### config.mk
export PLATFORM = ihp-sg13g2
export DESIGN_NAME = demux_1x8
export DESIGN_NICKNAME = d
export VERILOG_FILES = /design/src/rtl/demux_1x8.sv
export SDC_FILE = /design/constraint.sdc
export NUM_CORES = 1
export LEC_CHECK = 0
export ABC_CLOCK_PERIOD_IN_PS = 800
export BUFFER_PORTS_ARGS = -buffer_cell sg13g2_buf_2
export CAP_MARGIN = 10
export CORE_AREA = 20 20 83 86
export CTS_CLUSTER_DIAMETER = 30
export DETAILED_ROUTE_END_ITERATION = 6
export DIE_AREA = 0 0 103 106
export HOLD_SLACK_MARGIN = 0.12
export PLACE_DENSITY = 0.37
export SYNTH_ARGS = -nofsm -noshare
export SYNTH_HDL_FRONTEND = slang
export SYNTH_SLANG_ARGS = --single-unit
### constraint.sdc
create_clock -name clk -period 0.8 [get_ports clk]
set_clock_uncertainty 0.05 [all_clocks]
set_input_delay 0.12 -clock clk [delete_from_list [all_inputs] [get_ports clk]]
set_output_delay 0.12 -clock clk [all_outputs]
set_load 0.05 [all_outputs]
### src/rtl/demux_1x8.sv
// Registered 1-to-8 demultiplexer: routes i to the channel chosen by {s2,s1,s}.
// Latency: one clk cycle, every output comes straight from a flop.
// Backpressure: none, every rising edge loads a new output vector.
module demux_1x8 (
   input  logic clk,
   input  logic rst_n,
   input  logic i,
   input  logic s,
   input  logic s1,
   input  logic s2,
   output logic a,
   output logic b,
   output logic c,
   output logic d,
   output logic e,
   output logic f,
   output logic g,
   output logic h
);

   logic [2:0] w_sel;
   logic [7:0] w_onehot;
   logic [7:0] r_out;

   assign w_sel = {s2, s1, s};

   // Decode select into a one-hot vector carrying i; all other channels are 0.
   always_comb begin
      w_onehot        = 8'h00;
      w_onehot[w_sel] = i;
   end

   // Capture the decoded vector each edge. Reset clears all channels at once.
   always_ff @(posedge clk or negedge rst_n) begin
      if (!rst_n) begin
         r_out <= 8'h00;
      end else begin
         r_out <= w_onehot;
      end
   end

   assign a = r_out[0];
   assign b = r_out[1];
   assign c = r_out[2];
   assign d = r_out[3];
   assign e = r_out[4];
   assign f = r_out[5];
   assign g = r_out[6];
   assign h = r_out[7];

endmodule

==> results.yml <==
cells_and_area:
  final_cell_mix: "buf_2, dfrbpq_1, nor2_2, dlygate4sd2_1, nand2b_2"
  final_nets: 46
  mostFrequentLayoutCell: "buf_2"
  largest_reg_flops: 8
  diodes: 0
  largest-register: "r_out"
  area_growth_pct: 39.4
  drive_above_1_share: 0.579
  top_regs: "r_out: 8 flops"
  fillers: 281
routing:
  postRouteAntennaNets: 0
  drc: 0
  via_per_inst: 5.18
  metal3WireLength_um: 694
  highest_layer: "Metal3"
  drt-metal2-wl_um: 423
  wl_metal4_um: 0
  drt_iter0_drc: 11
  vias: 197
  wl_mm: 1.12
  routedWlPerCell_um: 29.4
  first_pass_iters: 2
synth:
  synthDistinctLibCells: 8
  yosysSeqAreaShare: 0.766
  synth_xor_area_frac: 0
  synth_area_um2: 512
  synth_warnings: 1
  netlist_instances: 21
  synth_comb_area_leader: "simple AND/OR/NAND/NOR gates"
  synth_compound_area_frac: 0
  ys_ff_latch: 8
  synth_nets: 27
  muxShareOfSynthArea: 0
  synthSimpleGateAreaFrac: 0.234
  synth.avg_cell_area_um2: 24.4
timing:
  period_share: 0.809
  slew_headroom: 0.951
  worst_slew_pin_slew_ns: 0.122
  finalSetupViolations: 0
  slew_viol_final: 0
  fmax_mhz: 1550
  final_hold_viol_count: 0
  period_needed_ns: 0.647
  grt_setup_unrepaired: "no"
  layout_setup_ws_ns: 0.153
  fin_tns_setup_ns: 0
  drv_fanout: 0
clock_network:
  cts.sink_count: 8
  htreeDepth: 1
  root_buffer: "buf_2"
  cts_buffers: 3
  clkTransAtPathRegs_ns: 0.04
  cts_tree: "built"
  clk_path_buf_depth: 2
worst_setup_path:
  cp_slowest_stage_delay_ns: 0.18
  path_delay_family: "flip-flops"
  endpoint: "a"
  critPathKind: "reg -> out"
  critPathSlowestCell: "dfrbpq_1"
  critPathLaunchType: "flop"
  critPathLaunch: "r_out[0]$_DFF_PN0_"
  crit_buf_inv: 1
  cp.depth: 1
  crit_required_ns: 0.63
  crit_chain: "buf_2"
  end_kind: "output pin"
  crit_fanout: 1
  arrival_ns: 0.48
floorplan:
  ios: 14
  initial_core_util: 0.136
  core_area_um2: 3770
  rows: 16
  die-height_um: 106
  die_w_um: 103
  die_area_um2: 10900
  tapCellCount: 0
global_routing:
  grt_max_degree: 9
  overflow: 0
  first_global_vias: 240
  grt_antenna_before_repair: 0
  grt_use_total: 0.0152
  grt_pass1_wl_mm: 1.65
power:
  irDropWorstVdd_mv: 3.24
  power.density_nw_per_um2: 1080
  leakage_uw: 0.192
status:
  status: "complete, no violations"
run:
  maxCapViolations: 0
place:
  place.gp.congestion: 0.511
  dp_hpwl_um: 895
  preCtsSetupSlack_ns: 0.230
  numPortBuffers: 13
worst_hold_path:
  hold_path.class: "in -> async"
## per-layer routing
| metal | GRT usage | up-vias |
|---|---|---|
| Metal3 | 0.0313 | 0 |
| Metal5 | 0 | - |
| Metal1 | - | 107 |
| Metal2 | 0.0290 | 90 |
| Metal4 | 0 | 0 |
## Yosys cell counts
master | number | area (um2)
nand2_2 | 1 | 10.9
nor3_2 | 1 | 16.3
dfrbpq_1 | 8 | 392
nand2b_1 | 2 | 18.1
nand2b_2 | 1 | 14.5
nor2_1 | 6 | 43.5
nand2_1 | 1 | 7.26
nor3_1 | 1 | 9.07
## kinds of logic (layout without fill, tap and decap cells)
kind of cell  after synthesis  after routing
buf+inv                     0             17
flops                       8              8
simple gates               13             13
## through the flow
step | power (uW) | util | instances | instance area (um2) | hold slack [ns]
6_report | 768 | 0.189 | 38 | 713 | 0.174
5_1_grt | 784 | 0.189 | 38 | 713 | 0.174
4_1_cts | 775 | 0.191 | 41 | 722 | 0.168
3_5_place_dp | 615 | 0.167 | 34 | 630 | 0.228
3_3_place_gp | 616 | 0.167 | 34 | 630 | 0.232
2_1_floorplan | 588 | - | 21 | 512 | 0.126
## where the power goes
part           internal [uW]  switching [uW]
logic                   23.8            40.4
registers                551            1.33
clock network           73.9            77.8
total                    649             120
## timing repair
item	4_1_cts	5_1_grt
endpoints found under the hold margin	8	0
gates resized for setup	0	10
endpoints found under the setup margin	0	6
setup buffers	0	0
hold buffers	4	0
## final cells by class
cell class | count | area (um2) | share of cell area
Multi-Input combinational cell | 13 | 145 | 0.204
Clock buffer | 3 | 27.2 | 0.0382
Timing Repair Buffer | 14 | 149 | 0.209
Sequential cell | 8 | 392 | 0.550
## how the worst min path moves through the flow
stage | start | to | slack [ns]
6_report | rst_n | r_out[2]$_DFF_PN0_ | 0.17
3_5_place_dp | s1 | r_out[0]$_DFF_PN0_ | 0.23
5_1_grt | rst_n | r_out[2]$_DFF_PN0_ | 0.17
3_3_place_gp | s1 | r_out[0]$_DFF_PN0_ | 0.23
2_1_floorplan | s2 | r_out[0]$_DFF_PN0_ | 0.13
4_1_cts | rst_n | r_out[2]$_DFF_PN0_ | 0.17
No activity file was read; power rests on OpenSTA's default activity.
